## config.mk

```make
export PLATFORM = ihp-sg13g2
export DESIGN_NAME = fetch_sequencer
export DESIGN_NICKNAME = d
export VERILOG_FILES = /design/src/rtl/fetch_sequencer.sv
export SDC_FILE = /design/constraint.sdc
export NUM_CORES = 1
export LEC_CHECK = 0
export ABC_AREA = 1
export BUFFER_PORTS_ARGS = -buffer_cell sg13g2_buf_2
export CAP_MARGIN = 10
export CORE_MARGIN = 20
export CORE_UTILIZATION = 40
export DETAILED_ROUTE_END_ITERATION = 12
export PLACE_DENSITY = 0.66
export SKIP_LAST_GASP = 1
export SLEW_MARGIN = 20
export SYNTH_ARGS = -nofsm -noshare
export SYNTH_HDL_FRONTEND = slang
export SYNTH_SLANG_ARGS = --single-unit
```

## constraint.sdc

```tcl
create_clock -name clk -period 3.6 [get_ports clk]
set_clock_uncertainty 0.05 [all_clocks]
set_input_delay 0.72 -clock clk [delete_from_list [all_inputs] [get_ports clk]]
set_output_delay 0.72 -clock clk [all_outputs]
set_load 0.02 [all_outputs]
```

## src/rtl/fetch_sequencer.sv

```systemverilog
// fetch_sequencer: PC owner and fetch controller for a 1-cycle registered instruction memory.
// Ports:
//   clk, reset                 clock and asynchronous active-high reset
//   imem_addr / imem_instr     registered fetch address out, previous-cycle word in
//   out_valid/ready/instr/pc   2-entry first-word-fall-through queue toward decode
//   redirect_valid/pc          one-cycle redirect (flushes queue and in-flight word)
//   halt_req / halted          level halt request and halted status
module fetch_sequencer #(
   parameter logic [31:0] RESET_PC   = 32'h0000_0000,
   parameter int          IMEM_WORDS = 1024
) (
   input  logic        clk,
   input  logic        reset,
   output logic [31:0] imem_addr,
   input  logic [31:0] imem_instr,
   output logic        out_valid,
   input  logic        out_ready,
   output logic [31:0] out_instr,
   output logic [31:0] out_pc,
   input  logic        redirect_valid,
   input  logic [31:0] redirect_pc,
   input  logic        halt_req,
   output logic        halted
);
   localparam logic [31:0] ADDR_MASK = 32'(IMEM_WORDS * 4 - 1) & 32'hFFFF_FFFC;
   typedef enum logic [1:0] {BOOT, RUN, DRAIN, HALTED} state_t;
   state_t      r_state;
   logic [31:0] r_fetch_pc, r_inflight_pc, r_head_instr, r_head_pc, r_tail_instr, r_tail_pc;
   logic        r_inflight_valid, r_halted;
   logic [1:0]  r_count;
   logic        w_pop, w_push, w_issue, w_empty;
   logic [1:0]  w_rem;
   assign w_pop   = (r_count != 2'd0) & out_ready;
   assign w_rem   = r_count - {1'b0, w_pop};
   assign w_push  = r_inflight_valid & ~redirect_valid;
   assign w_empty = (r_count == 2'd0) & ~r_inflight_valid;
   // Reserve a slot for the word already in flight so the queue never overflows.
   assign w_issue = (r_state == RUN) & ~redirect_valid & ~halt_req &
                    ((w_rem + {1'b0, r_inflight_valid}) < 2'd2);
   always_ff @(posedge clk or posedge reset) begin
      if (reset) begin
         r_state          <= BOOT;
         r_fetch_pc       <= RESET_PC & 32'hFFFF_FFFC;
         r_inflight_pc    <= '0;
         r_inflight_valid <= 1'b0;
         r_head_instr     <= '0;
         r_head_pc        <= '0;
         r_tail_instr     <= '0;
         r_tail_pc        <= '0;
         r_count          <= '0;
         r_halted         <= 1'b0;
      end else begin
         r_inflight_valid <= w_issue;
         if (w_issue) r_inflight_pc <= r_fetch_pc;
         if (redirect_valid) r_fetch_pc <= redirect_pc & ADDR_MASK;
         else if (w_issue) r_fetch_pc <= (r_fetch_pc + 32'd4) & ADDR_MASK;
         r_count <= redirect_valid ? 2'd0 : w_rem + {1'b0, w_push};
         // Queue is a 2-deep shift: head feeds the outputs directly and keeps its
         // value when emptied, which gives hold-last-value behaviour for free.
         if (w_push && w_rem == 2'd0) begin
            r_head_instr <= imem_instr;
            r_head_pc    <= r_inflight_pc;
         end else if (w_pop && r_count == 2'd2 && !redirect_valid) begin
            r_head_instr <= r_tail_instr;
            r_head_pc    <= r_tail_pc;
         end
         if (w_push && w_rem == 2'd1) begin
            r_tail_instr <= imem_instr;
            r_tail_pc    <= r_inflight_pc;
         end
         if (redirect_valid) begin
            r_state  <= RUN;
            r_halted <= 1'b0;
         end else begin
            case (r_state)
               BOOT: begin
                  r_state  <= halt_req ? HALTED : RUN;
                  r_halted <= halt_req;
               end
               RUN: r_state <= halt_req ? DRAIN : RUN;
               DRAIN: begin
                  r_state  <= !halt_req ? RUN : w_empty ? HALTED : DRAIN;
                  r_halted <= halt_req & w_empty;
               end
               default: begin
                  r_state  <= halt_req ? HALTED : RUN;
                  r_halted <= halt_req;
               end
            endcase
         end
      end
   end
   assign imem_addr = r_fetch_pc;
   assign out_valid = r_count != 2'd0;
   assign out_instr = r_head_instr;
   assign out_pc    = r_head_pc;
   assign halted    = r_halted;
endmodule

```

==> results of run 1 <==
[cell usage after synthesis (3+ instances only)]
master | count | area [sq um]
a21oi_1 | 3 | 27.2
a22oi_1 | 44 | 477
buf_1 | 49 | 356
buf_2 | 9 | 81.6
buf_8 | 5 | 118
dfrbpq_1 | 110 | 5390
inv_1 | 59 | 321
mux2_1 | 43 | 780
nand2_1 | 40 | 290
nand2_2 | 4 | 43.5
nand3_1 | 17 | 154
nor2_1 | 5 | 36.3
o21ai_1 | 59 | 535
xnor2_1 | 3 | 43.5
[kinds of logic (layout without fill, tap and decap cells)]
group	after synthesis	count (layout)	synth area share
other	1	44	0.000818
buffers and inverters	127	226	0.105
AND/OR/NAND/NOR	77	77	0.0743
multiplexers	43	43	0.0880
flip-flops	110	110	0.608
XOR/XNOR	3	3	0.00491
AO/OA/AOI/OAI	107	107	0.119
[final cells by class]
cell class	count	area share
Inverter	62	0.0331
Clock inverter	2	0.00103
Tie cell	44	0.0301
Multi-Input combinational cell	230	0.240
Sequential cell	110	0.509
Timing Repair Buffer	145	0.117
Clock buffer	17	0.0707
[state kept, by name, indices dropped and copies added, names as in the netlist]
register          flops
r_tail_pc            10
out_instr            32
r_tail_instr         32
out_pc               10
r_inflight_valid      1
r_inflight_pc        10
imem_addr            10
r_state               2
r_count               2
halted                1
[layer usage]
layer / vias up / GRT usage / share of wire / wire length, microns
Metal5: - / 0 / 0 / 0
Metal4: 0 / 0 / 0.0035 / 55
Metal3: 21 / 0.110 / 0.51 / 8120
Metal2: 1565 / 0.131 / 0.49 / 7730
Metal1: 1852 / - / - / -
[worst min-delay path by stage]
stage | startpoint | end | slack (ps) | cells after the start
after floorplan | r_inflight_pc[10] | r_inflight_pc[10] | 230 | 2
after global placement | halted | halted | 230 | 2
after global routing | out_instr[21] | out_instr[21] | 260 | 2
after CTS | halted | halted | 250 | 2
final | halted | halted | 240 | 2
after detailed placement | halted | halted | 240 | 2
[report_power, final]
| group | internal (mW) | switching [mW] | total, mW |
|---|---|---|---|
| Clock | 0.667 | 0.339 | 1.01 |
| Sequential | 2.05 | 0.103 | 2.15 |
| Combinational | 0.215 | 0.280 | 0.496 |
| Total | 2.93 | 0.722 | 3.65 |
[worst max-delay path, stage by stage]
cell	delay, ps
buf_2	80
a21oi_2	70
nor2_1	110
nand3_1	120
inv_1	100
buf_1	160
buf_1	160
buf_1	190
buf_1	200
a22oi_1	90
o21ai_1	50
==> results.md, run 1 <==
* Commonest cells after routing, fill and taps aside: dfrbpq_1, buf_2, inv_1
* Unrepaired setup endpoints after global routing: no
* CTS Buf Count at 17
* Core Util, Final at 0.497
* Kind of critical path: in2reg
* Tmin final at about 1900 ps
* Layout Nets at slightly below 700
* Max-fanout violation count at 1
* Primary FF master, synth: dfrbpq_1
* Most common cell after layout, fill and taps aside: dfrbpq_1
* Placer Congestion at around 0.57
* CTS tree: built
* Final Max Tran Viols at 0
* Synth Instances at about 470
* Clock Latency Late Sink at approximately 300 ps
* Reg2reg path depth at 11
* Worst Setup Slack, final at 1660 ps
* Crit path from: out_ready
* HPWL after detailed placement at between 10000 and 15000 microns
* Storage element area at 5390 sq um
* Hold slack final at approximately 240 ps
* Critical Path Fanout Max at 8
* R2r endpoint: out_instr[12]
* Avg Cell Area, Syn at ~19 sq um
* All-layer global routing usage at 0.0598
* Global-route wire length before repair at around 25000 microns
* Relative slew slack at 0.905
* Pre-CTS setup slack at between 1000 and 1500 ps
* Final period utilization at 0.538
* Vert. Die Dim at ~190 microns
* Root buf cell: buf_8
* Initial drt markers at 150
* Placed cells at just under 600
* Die ar. at 35700 sq um
* Ant diodes at 0
* Clock slew at reported path FFs at roughly 30 ps
* Wire length per cell at ~26 microns
* # Taps at 0
* FF-to-FF setup slack at approximately 1900 ps
* Yosys warning count at 1
* Max Freq at between 500 and 600 MHz
* Largest net degree at the start of global routing at 17
* DR vias at 3438
* Hold Buf Count CTS at 0
* Synth Cell Area at between 8000 and 9000 sq um
* Final setup TNS at 0 ps
* Final count of negative-setup-slack endpoints at 0
* Cell area after placement at 9830 sq um
* Congestion Overflow GR at 0
* WP data arrival at a little over 2000 ps
* Critical R2R Launch: r_count[0]
* Status: finished, violations left
* CTS H-tree depth at 4
* Violated checks: max-fanout violations
* Layout filler cell count at roughly 1.2k
* Vias per cell at 5.64
* Flops & latches, synth at 110
* Worst endpoint required time at 3720 ps
* Setup crit end: out_instr[12]
* Starting density of the core at 0.416
* Max-Cap Viols at 0
* Max rail drop VDD at between 0.0015 and 0.002 V
* Buffers on Ports at 100
* Site row count at 38
* Clock Path Buffers at 2
* Vias in the first global route at between 3k and 4k
* P_leak at around 740 nW
* Design area at 10600 sq um
* Post-CTS Setup Inserts at 0
* Cell variety after synth at 26
* Die W at roughly 190 microns
* Post-synthesis sequential area ratio at 0.608
* CP Launch Type: input port
* Core area at between 20000 and 25000 sq um
* Final std cells w/o fill at 610
* Initial antenna violation count at 0
* Tot Pwr at about 3.6 mW
* Drt drc at 0
* Final hold viol count at 0
* Detailed Routing Iterations Pass 1 at 4
* Min-delay worst type: reg2reg
* CTS resizes at 0
* Pwr dens at 344 nW/um^2
* Multi-input logic area at about 2500 sq um
* Worst Setup End Kind: register
* I/O Pins at ~170
* Post-route ant nets at 0
* Clock Sinks at 110
* P&R area growth vs syn at 19.5%
* DRT Wirelength at approximately 16000 microns
* Fraction of layout cells with a size suffix above 1 at 0.218
* Slew at the pin closest to its max-slew limit at 238 ps
No activity file was read; power rests on OpenSTA's default activity.
==> run 2, diff against run 1 <==
--- a/config.mk
+++ b/config.mk
@@ -5,13 +5,13 @@
 export SDC_FILE = /design/constraint.sdc
 export NUM_CORES = 1
 export LEC_CHECK = 0
-export ABC_AREA = 1
+export ABC_AREA = 0
 export BUFFER_PORTS_ARGS = -buffer_cell sg13g2_buf_2
 export CAP_MARGIN = 10
 export CORE_MARGIN = 20
 export CORE_UTILIZATION = 40
 export DETAILED_ROUTE_END_ITERATION = 12
-export PLACE_DENSITY = 0.66
+export PLACE_DENSITY = 0.65
 export SKIP_LAST_GASP = 1
 export SLEW_MARGIN = 20
 export SYNTH_ARGS = -nofsm -noshare
==> constraint.sdc (replaced) <==
create_clock -name clk -period 1.95 [get_ports clk]
set_clock_uncertainty 0.05 [all_clocks]
set_input_delay 0.39 -clock clk [delete_from_list [all_inputs] [get_ports clk]]
set_output_delay 0.39 -clock clk [all_outputs]
set_load 0.02 [all_outputs]
==> run 2 against run 1 <==
  * The flow still finishes with violations (max-fanout violations)
  * Setup slack worse by 1200 ps
  * Final cell count down 0.82%
  * Sequential share of layout area down 0.72 points
  * Core utilization down 1.1 points
  * Via count up 2.9%
  * Worst hold slack worse by 26 ps
  * Routed wire length up 8.4%
  * Global-route usage up 0.42 points
  * Critical endpoint is now out_instr[5]
  * Total power up 73%
  * Final area up 1.4%
  * Flip-flop and latch count unchanged
  * Non-clock buffer count up 9
==> results.md, run 2 <==
* Violated checks: max-fanout violations (unchanged)
* Clock Path Buffers at 2 (unchanged)
* Post-route ant nets at 0 (unchanged)
* Reg2reg path depth at 8 (was 11)
* Drt drc at 0 (unchanged)
* CTS tree: built (unchanged)
* Clock slew at reported path FFs at 30 ps (about the same)
* CTS Buf Count at 17 (unchanged)
* Net Switching at 1.20 mW (was 0.722 mW)
* Die ar. at 36200 sq um (was 35700 sq um)
* Busiest grt layer: Metal2 (unchanged)
* DRT Wirelength at 17200 microns (was 15900 microns)
* I/O Pins at 167 (unchanged)
* Critical Path Fanout Max at 8 (unchanged)
* Wire length per cell at 28.5 microns (was 26.1 microns)
* Initial drt markers at 196 (was 150)
* CP Launch Type: register (was input port)
* P_leak at 778 nW (was 736 nW)
* Relative slew slack at 0.903 (was 0.905)
* Tmin final at 1530 ps
* Ant diodes at 0 (unchanged)
* Vias per cell at 5.84 (was 5.64)
* Post-CTS Setup Inserts at 0 (unchanged)
* Metal2 Usage GRT at 0.147 (was 0.131)
* Buffers on Ports at 100 (unchanged)
* Yosys warning count at 1 (unchanged)
* Worst Setup End Kind: register (unchanged)
* Largest family of logic cells by synthesized area: compound AO/OA/AOI/OAI gates (unchanged)
* Critical R2R Launch: r_count[1] (was r_count[0])
* Hold Crit Start: redirect_pc[2] (was halted)
* Post-synthesis mux area share at 0.111 (was 0.0880)
* XOR/XNOR share of the synthesized area at 0.00483 (was 0.00491)
* Vias in the first global route at 3919 (was 3834)
* Vert. Die Dim at 190 microns (was 189 microns)
* Synth top cells by count: dfrbpq_1, o21ai_1, buf_1, mux2_1, inv_1 (was dfrbpq_1, inv_1, o21ai_1)
* Int Power at 5.11 mW (was 2.93 mW)
* Final hold viol count at 0 (unchanged)
* Clock Sinks at 110 (unchanged)
* Synth Cell Area at 9020 sq um (was 8870 sq um)
* Max Freq at around 650 MHz
* Post-synthesis sequential area ratio at 0.597 (was 0.608)
* Commonest cells after routing, fill and taps aside: dfrbpq_1, buf_2, o21ai_1 (was dfrbpq_1, buf_2, inv_1)
* Final setup TNS at 0 ps (unchanged)
* Detailed Routing Iterations Pass 1 at 4 (unchanged)
* Fraction of layout cells with a size suffix above 1 at 0.218 (about the same)
* Synth Instances at 457 (was 468)
* Switching Share at 0.190 (was 0.198)
* Max rail drop VDD at 0.00418 V (was 0.00183 V)
* P&R area growth vs syn at 19.1% (was 19.5%)
* Final Max Tran Viols at 0 (unchanged)
* Primary FF master, synth: dfrbpq_1 (unchanged)
* Core area at 22100 sq um (was 21300 sq um)
* Worst Hold Path EP: imem_addr[2] (was halted)
* Layout filler cell count at 1241 (was 1202)
* Site row count at 39 (was 38)
* Unrepaired setup endpoints after global routing: no (unchanged)
* Root buf cell: buf_8 (unchanged)
* Min-delay worst type: in2reg (was reg2reg)
* Global Route Metal3 Usage at 0.112 (was 0.110)
* Clock network power share at 0.293 (was 0.276)
* Congestion Overflow GR at 0 (unchanged)
* Top-area cell type share of the netlist area at 0.597 (was 0.608)
* WP data arrival at 1650 ps (was 2050 ps)
* Simple-gate share of the synthesized area at 0.0571 (was 0.0743)
* Layout Nets at 674 (was 679)
* Status: finished, violations left (unchanged)
* Slew at the pin closest to its max-slew limit at 243 ps (was 238 ps)
* Starting density of the core at 0.409 (was 0.416)
* Synth top area cells: dfrbpq_1, mux2_1, o21ai_1 (unchanged)
* DR vias at 3536 (was 3438)
* Largest net degree at the start of global routing at 17 (unchanged)
* Cell area after placement at 9990 sq um (was 9830 sq um)
* Max-Cap Viols at 0 (unchanged)
* Initial antenna violation count at 0 (unchanged)
* Multi-input logic area at 2670 sq um (was 2540 sq um)
* Count leader, synth: dfrbpq_1 (unchanged)
* Placer Congestion at 0.564 (was 0.570)
* Worst endpoint required time at 2070 ps (was 3720 ps)
* Compound-Gate Fraction of Synth Area at 0.123 (was 0.119)
* Storage element area at 5390 sq um (unchanged)
* Hold Buf Count CTS at 0 (unchanged)
* R2r endpoint: out_instr[5] (was out_instr[12])
* Die W at 190 microns (was 189 microns)
* Global-route wire length before repair at 26400 microns (was 24700 microns)
* Grt Metal4 use at 0 (unchanged)
* Max-fanout violation count at 1 (unchanged)
* Clock Latency Late Sink at 290 ps (was 300 ps)
* Final count of negative-setup-slack endpoints at 0 (unchanged)
* Flops & latches, synth at 110 (unchanged)
* Comb pwr share at 0.121 (was 0.136)
* CTS H-tree depth at 4 (unchanged)
* Avg Cell Area, Syn at 19.7 sq um (was 19.0 sq um)
* Final period utilization at 0.786
* Cell taking the most area after synthesis: dfrbpq_1 (unchanged)
* Pwr dens at 587 nW/um^2 (was 344 nW/um^2)
* HPWL after detailed placement at 13600 microns (was 12700 microns)
* All-layer global routing usage at 0.0640 (was 0.0598)
* Hold Path Stages at 3 (was 2)
* FF-to-FF setup slack at 420 ps (was 1930 ps)
* Most common cell after layout, fill and taps aside: dfrbpq_1 (unchanged)
* CTS resizes at 0 (unchanged)
* Cell variety after synth at 31 (was 26)
* Reg power frac at 0.587 (was 0.589)
* Design area at 10700 sq um (was 10600 sq um)
* Kind of critical path: reg2reg (was in2reg)
* # Taps at 0 (unchanged)
==> run 2: kinds of logic after synthesis <==
| family | Yosys count |
|---|---|
| buffers and inverters | 119 |
| XOR/XNOR | 3 |
| AO/OA/AOI/OAI | 112 |
| other | 1 |
| multiplexers | 55 |
| AND/OR/NAND/NOR | 57 |
| flip-flops | 110 |
==> run 2: worst max-delay path by stage <==
stage / from / end / slack (ps)
2_1_floorplan: reset / halted / 340
5_1_grt: r_count[1] / out_instr[4] / 260
6_report: r_count[1] / out_instr[5] / 420
3_3_place_gp: redirect_valid / out_instr[1] / 300
3_5_place_dp: redirect_valid / out_instr[31] / 270
4_1_cts: r_count[1] / out_instr[1] / 390
==> run 2: cell type report <==
class,instances,area share
Clock buffer,17,0.0697
Clock inverter,2,0.00101
Inverter,51,0.0265
Multi-Input combinational cell,227,0.249
Sequential cell,110,0.501
Tie cell,44,0.0297
Timing Repair Buffer,154,0.123
==> run 2: power groups by stage <==
stage | logic, mW | registers [mW] | clock network [mW]
6_report | 0.763 | 3.70 | 1.85
2_1_floorplan | 0.336 | 3.84 | 0
5_1_grt | 0.836 | 3.73 | 1.95
3_3_place_gp | 0.761 | 3.72 | 0
4_1_cts | 0.775 | 3.71 | 1.88
3_5_place_dp | 0.770 | 3.73 | 0
==> run 2: worst max-delay path, stage by stage, from the launching register on <==
cell      delay [ps]
dfrbpq_1         200
buf_1            140
nor2b_2          140
nand2_1          120
nor2_2           150
or2_1            190
buf_1            170
buf_2            170
o21ai_1           80
==> run 2: layer usage <==
layer   up-vias  routed length (microns)  share of wire
Metal1     1863                        -              -
Metal2     1646                     8530           0.49
Metal3       27                     8510           0.49
Metal4        0                      201          0.012
Metal5        -                        0              0
==> run 2: stage by stage <==
stage / worst slack (ps) / hold WS [ps] / utilization / total power, mW / cells
final: 418 / 217 / 0.487 / 6.31 / 605
after global routing: 258 / 206 / 0.487 / 6.52 / 605
after CTS: 391 / 204 / 0.487 / 6.36 / 605
after detailed placement: 271 / 240 / 0.452 / 4.50 / 586
after global placement: 301 / 237 / 0.452 / 4.48 / 586
after floorplan: 339 / 223 / - / 4.18 / 500
==> run 3, diff against run 2 <==
--- a/config.mk
+++ b/config.mk
@@ -5,13 +5,13 @@
 export SDC_FILE = /design/constraint.sdc
 export NUM_CORES = 1
 export LEC_CHECK = 0
-export ABC_AREA = 0
+export ABC_AREA = 1
 export BUFFER_PORTS_ARGS = -buffer_cell sg13g2_buf_2
 export CAP_MARGIN = 10
 export CORE_MARGIN = 20
 export CORE_UTILIZATION = 40
 export DETAILED_ROUTE_END_ITERATION = 12
-export PLACE_DENSITY = 0.65
+export PLACE_DENSITY = 0.66
 export SKIP_LAST_GASP = 1
 export SLEW_MARGIN = 20
 export SYNTH_ARGS = -nofsm -noshare
==> constraint.sdc (replaced) <==
create_clock -name clk -period 1.6 [get_ports clk]
set_clock_uncertainty 0.05 [all_clocks]
set_input_delay 0.32 -clock clk [delete_from_list [all_inputs] [get_ports clk]]
set_output_delay 0.32 -clock clk [all_outputs]
set_load 0.02 [all_outputs]
==> run 3 against run 2 <==
  * The run still ends with max-fanout violations unresolved
  * Via count decreased by 2.9%
  * Final area about the same
  * Clock power increased by 22%
  * Highest routed layer unchanged
==> results.md, run 3 (synthesis gave the netlist of run 1 again) <==
* Placer Congestion at 0.558 (was 0.564)
* Critical R2R Launch: r_count[0] (was r_count[1])
* P_leak at 729 nW (was 778 nW)
* WP data arrival at 1410 ps (was 1650 ps)
* Tmin final at 1280 ps (was 1530 ps)
* CP Cell Sequence: inv_4, nand2_2, nand2_2, nand2b_2, nor2_2, buf_2, buf_4, mux2_1 (was buf_1, nor2b_2, nand2_1, nor2_2, or2_1, buf_1, buf_2, o21ai_1)
* Fraction of layout cells with a size suffix above 1 at 0.242 (was 0.218)
* Site row count at 38 (was 39)
* Most common cell after layout, fill and taps aside: buf_2 (was dfrbpq_1)
* Slew at the pin closest to its max-slew limit at 239 ps (was 243 ps)
* Wire length per cell at 26.9 microns (was 28.5 microns)
* Ant diodes at 0 (unchanged)
* Drt drc at 0 (unchanged)
* Commonest cells after routing, fill and taps aside: buf_2, dfrbpq_1, inv_1 (was dfrbpq_1, buf_2, o21ai_1)
* Starting density of the core at 0.416 (was 0.409)
* Final hold viol count at 0 (unchanged)
* Worst Setup Slack, final at 315 ps (was 418 ps)
* Global-route wire length before repair at 25400 microns (was 26400 microns)
* Root buf cell: buf_8 (unchanged)
* Slowest CP cell: dfrbpq_1 (unchanged)
* FF-to-FF setup slack at 320 ps (was 420 ps)
* Buffers on Ports at 100 (unchanged)
* Vert. Die Dim at 189 microns (was 190 microns)
* Worst Hold Path EP: imem_addr[2] (unchanged)
* Uppermost layer routed: Metal4 (unchanged)
* HPWL after detailed placement at 13400 microns (was 13600 microns)
* DRT Wirelength at 16600 microns (was 17200 microns)
* All-layer global routing usage at 0.0631 (was 0.0640)
* Relative slew slack at 0.905 (was 0.903)
* Max Freq at 778 MHz (was 653 MHz)
* Clock slew at reported path FFs at 30 ps (about the same)
* Status: finished, violations left (unchanged)
* CTS tree: built (unchanged)
* Kind of critical path: reg2reg (unchanged)
* Max-Cap Viols at 0 (unchanged)
* CTS H-tree depth at 4 (unchanged)
* Post-route ant nets at 0 (unchanged)
* DR vias at 3434 (was 3536)
* Core Util, Final at 0.504 (was 0.487)
* Critical path buffers and inverters at 3 (unchanged)
* Worst endpoint required time at 1720 ps (was 2070 ps)
* Detailed Routing Iterations Pass 1 at 4 (unchanged)
* Metal2 wire length at 8370 microns (was 8530 microns)
* Unrepaired setup endpoints after global routing: no (unchanged)
* Clock Path Buffers at 2 (unchanged)
* Final count of negative-setup-slack endpoints at 0 (unchanged)
* Placed cells at 600 (was 586)
* Final Max Tran Viols at 0 (unchanged)
* Critical Path Fanout Max at 8 (unchanged)
* Reg2reg path depth at 8 (unchanged)
* Die W at 189 microns (was 190 microns)
* I/O Pins at 167 (unchanged)
* Hold Path Stages at 3 (unchanged)
* Post-CTS Setup Inserts at 0 (unchanged)
* Largest net degree at the start of global routing at 17 (unchanged)
* Pwr dens at 764 nW/um^2 (was 587 nW/um^2)
* CTS Buf Count at 17 (unchanged)
* Vias per cell at 5.55 (was 5.84)
* # Taps at 0 (unchanged)
* Layout Nets at 688 (was 674)
* Hold Crit Start: redirect_pc[2] (unchanged)
* Pre-CTS setup slack at 128 ps (was 271 ps)
* Min-delay worst type: in2reg (unchanged)
* R2r endpoint: r_tail_instr[3] (was out_instr[5])
* Max-fanout violation count at 1 (unchanged)
* Final period utilization at 0.803 (was 0.786)
* Core area at 21300 sq um (was 22100 sq um)
* CP max stage delay at 220 ps (was 200 ps)
* Die ar. at 35700 sq um (was 36200 sq um)
* Metal3 wire length at 8200 microns (was 8510 microns)
* Critical Path Most Common Cell: nand2_2 (was buf_1)
* Metal4 WL post-DR at 60 microns (was 201 microns)
* Max rail drop VDD at 0.00422 V (was 0.00418 V)
* Hold Buf Count CTS at 0 (unchanged)
* Violated checks: max-fanout violations (unchanged)
* Congestion Overflow GR at 0 (unchanged)
* Clock Latency Late Sink at 290 ps (about the same)
* Initial antenna violation count at 0 (unchanged)
* Final std cells w/o fill at 619 (was 605)
* Final setup TNS at 0 ps (unchanged)
* Worst Setup End Kind: register (unchanged)
* P&R area growth vs syn at 21.2% (was 19.1%)
* Clock Sinks at 110 (unchanged)
* CP Launch Type: register (unchanged)
* CP delay by family, top: buffers and inverters (was simple AND/OR/NAND/NOR gates)
* Vias in the first global route at 3810 (was 3919)
* Initial drt markers at 144 (was 196)
* CTS resizes at 0 (unchanged)
run 3: cell type report:
cell class,count,area [sq um]
clock buffer,17,749
sequential,110,5390
clock inverter,2,10.9
multi-input combinational,230,2540
fill,1192,10600
tie,44,319
inverter,62,352
timing repair buffer,154,1390
run 3: worst max path at each step:
stage	start	to	slack [ps]	cells past startpoint
3_5_place_dp	out_ready	r_tail_instr[14]	130	9
4_1_cts	r_count[0]	r_tail_instr[3]	300	8
5_1_grt	r_count[0]	out_instr[4]	180	9
6_report	r_count[0]	r_tail_instr[3]	320	8
3_3_place_gp	out_ready	r_tail_instr[7]	180	9
2_1_floorplan	reset	halted	60	1
run 3: report_power, final:
part           switching [mW]  internal, mW
Combinational           0.646         0.490
Sequential              0.230          4.60
Clock                   0.745          1.50
run 3: metal layers:
metal   GRT usage  up-vias
Metal5          0        -
Metal4   0.000124        0
Metal3      0.112       20
Metal2      0.143     1540
Metal1          -     1874
run 3: stage by stage:
| stage | cell area (sq um) | power (mW) | hold WS, ps |
|---|---|---|---|
| floorplan | 9180 | 5.52 | 228 |
| global placement | 9980 | 5.98 | 236 |
| detailed placement | 9980 | 6.02 | 241 |
| CTS | 10700 | 8.28 | 124 |
| global route | 10700 | 8.51 | 125 |
| finish | 10700 | 8.21 | 145 |
run 3: worst reg2reg max path, stage delays in order (launching register included):
cell and delay [ps]:
dfrbpq_1 220, inv_4 50, nand2_2 50, nand2_2 60, nand2b_2 140, nor2_2 100, buf_2 160, buf_4 160
mux2_1 180
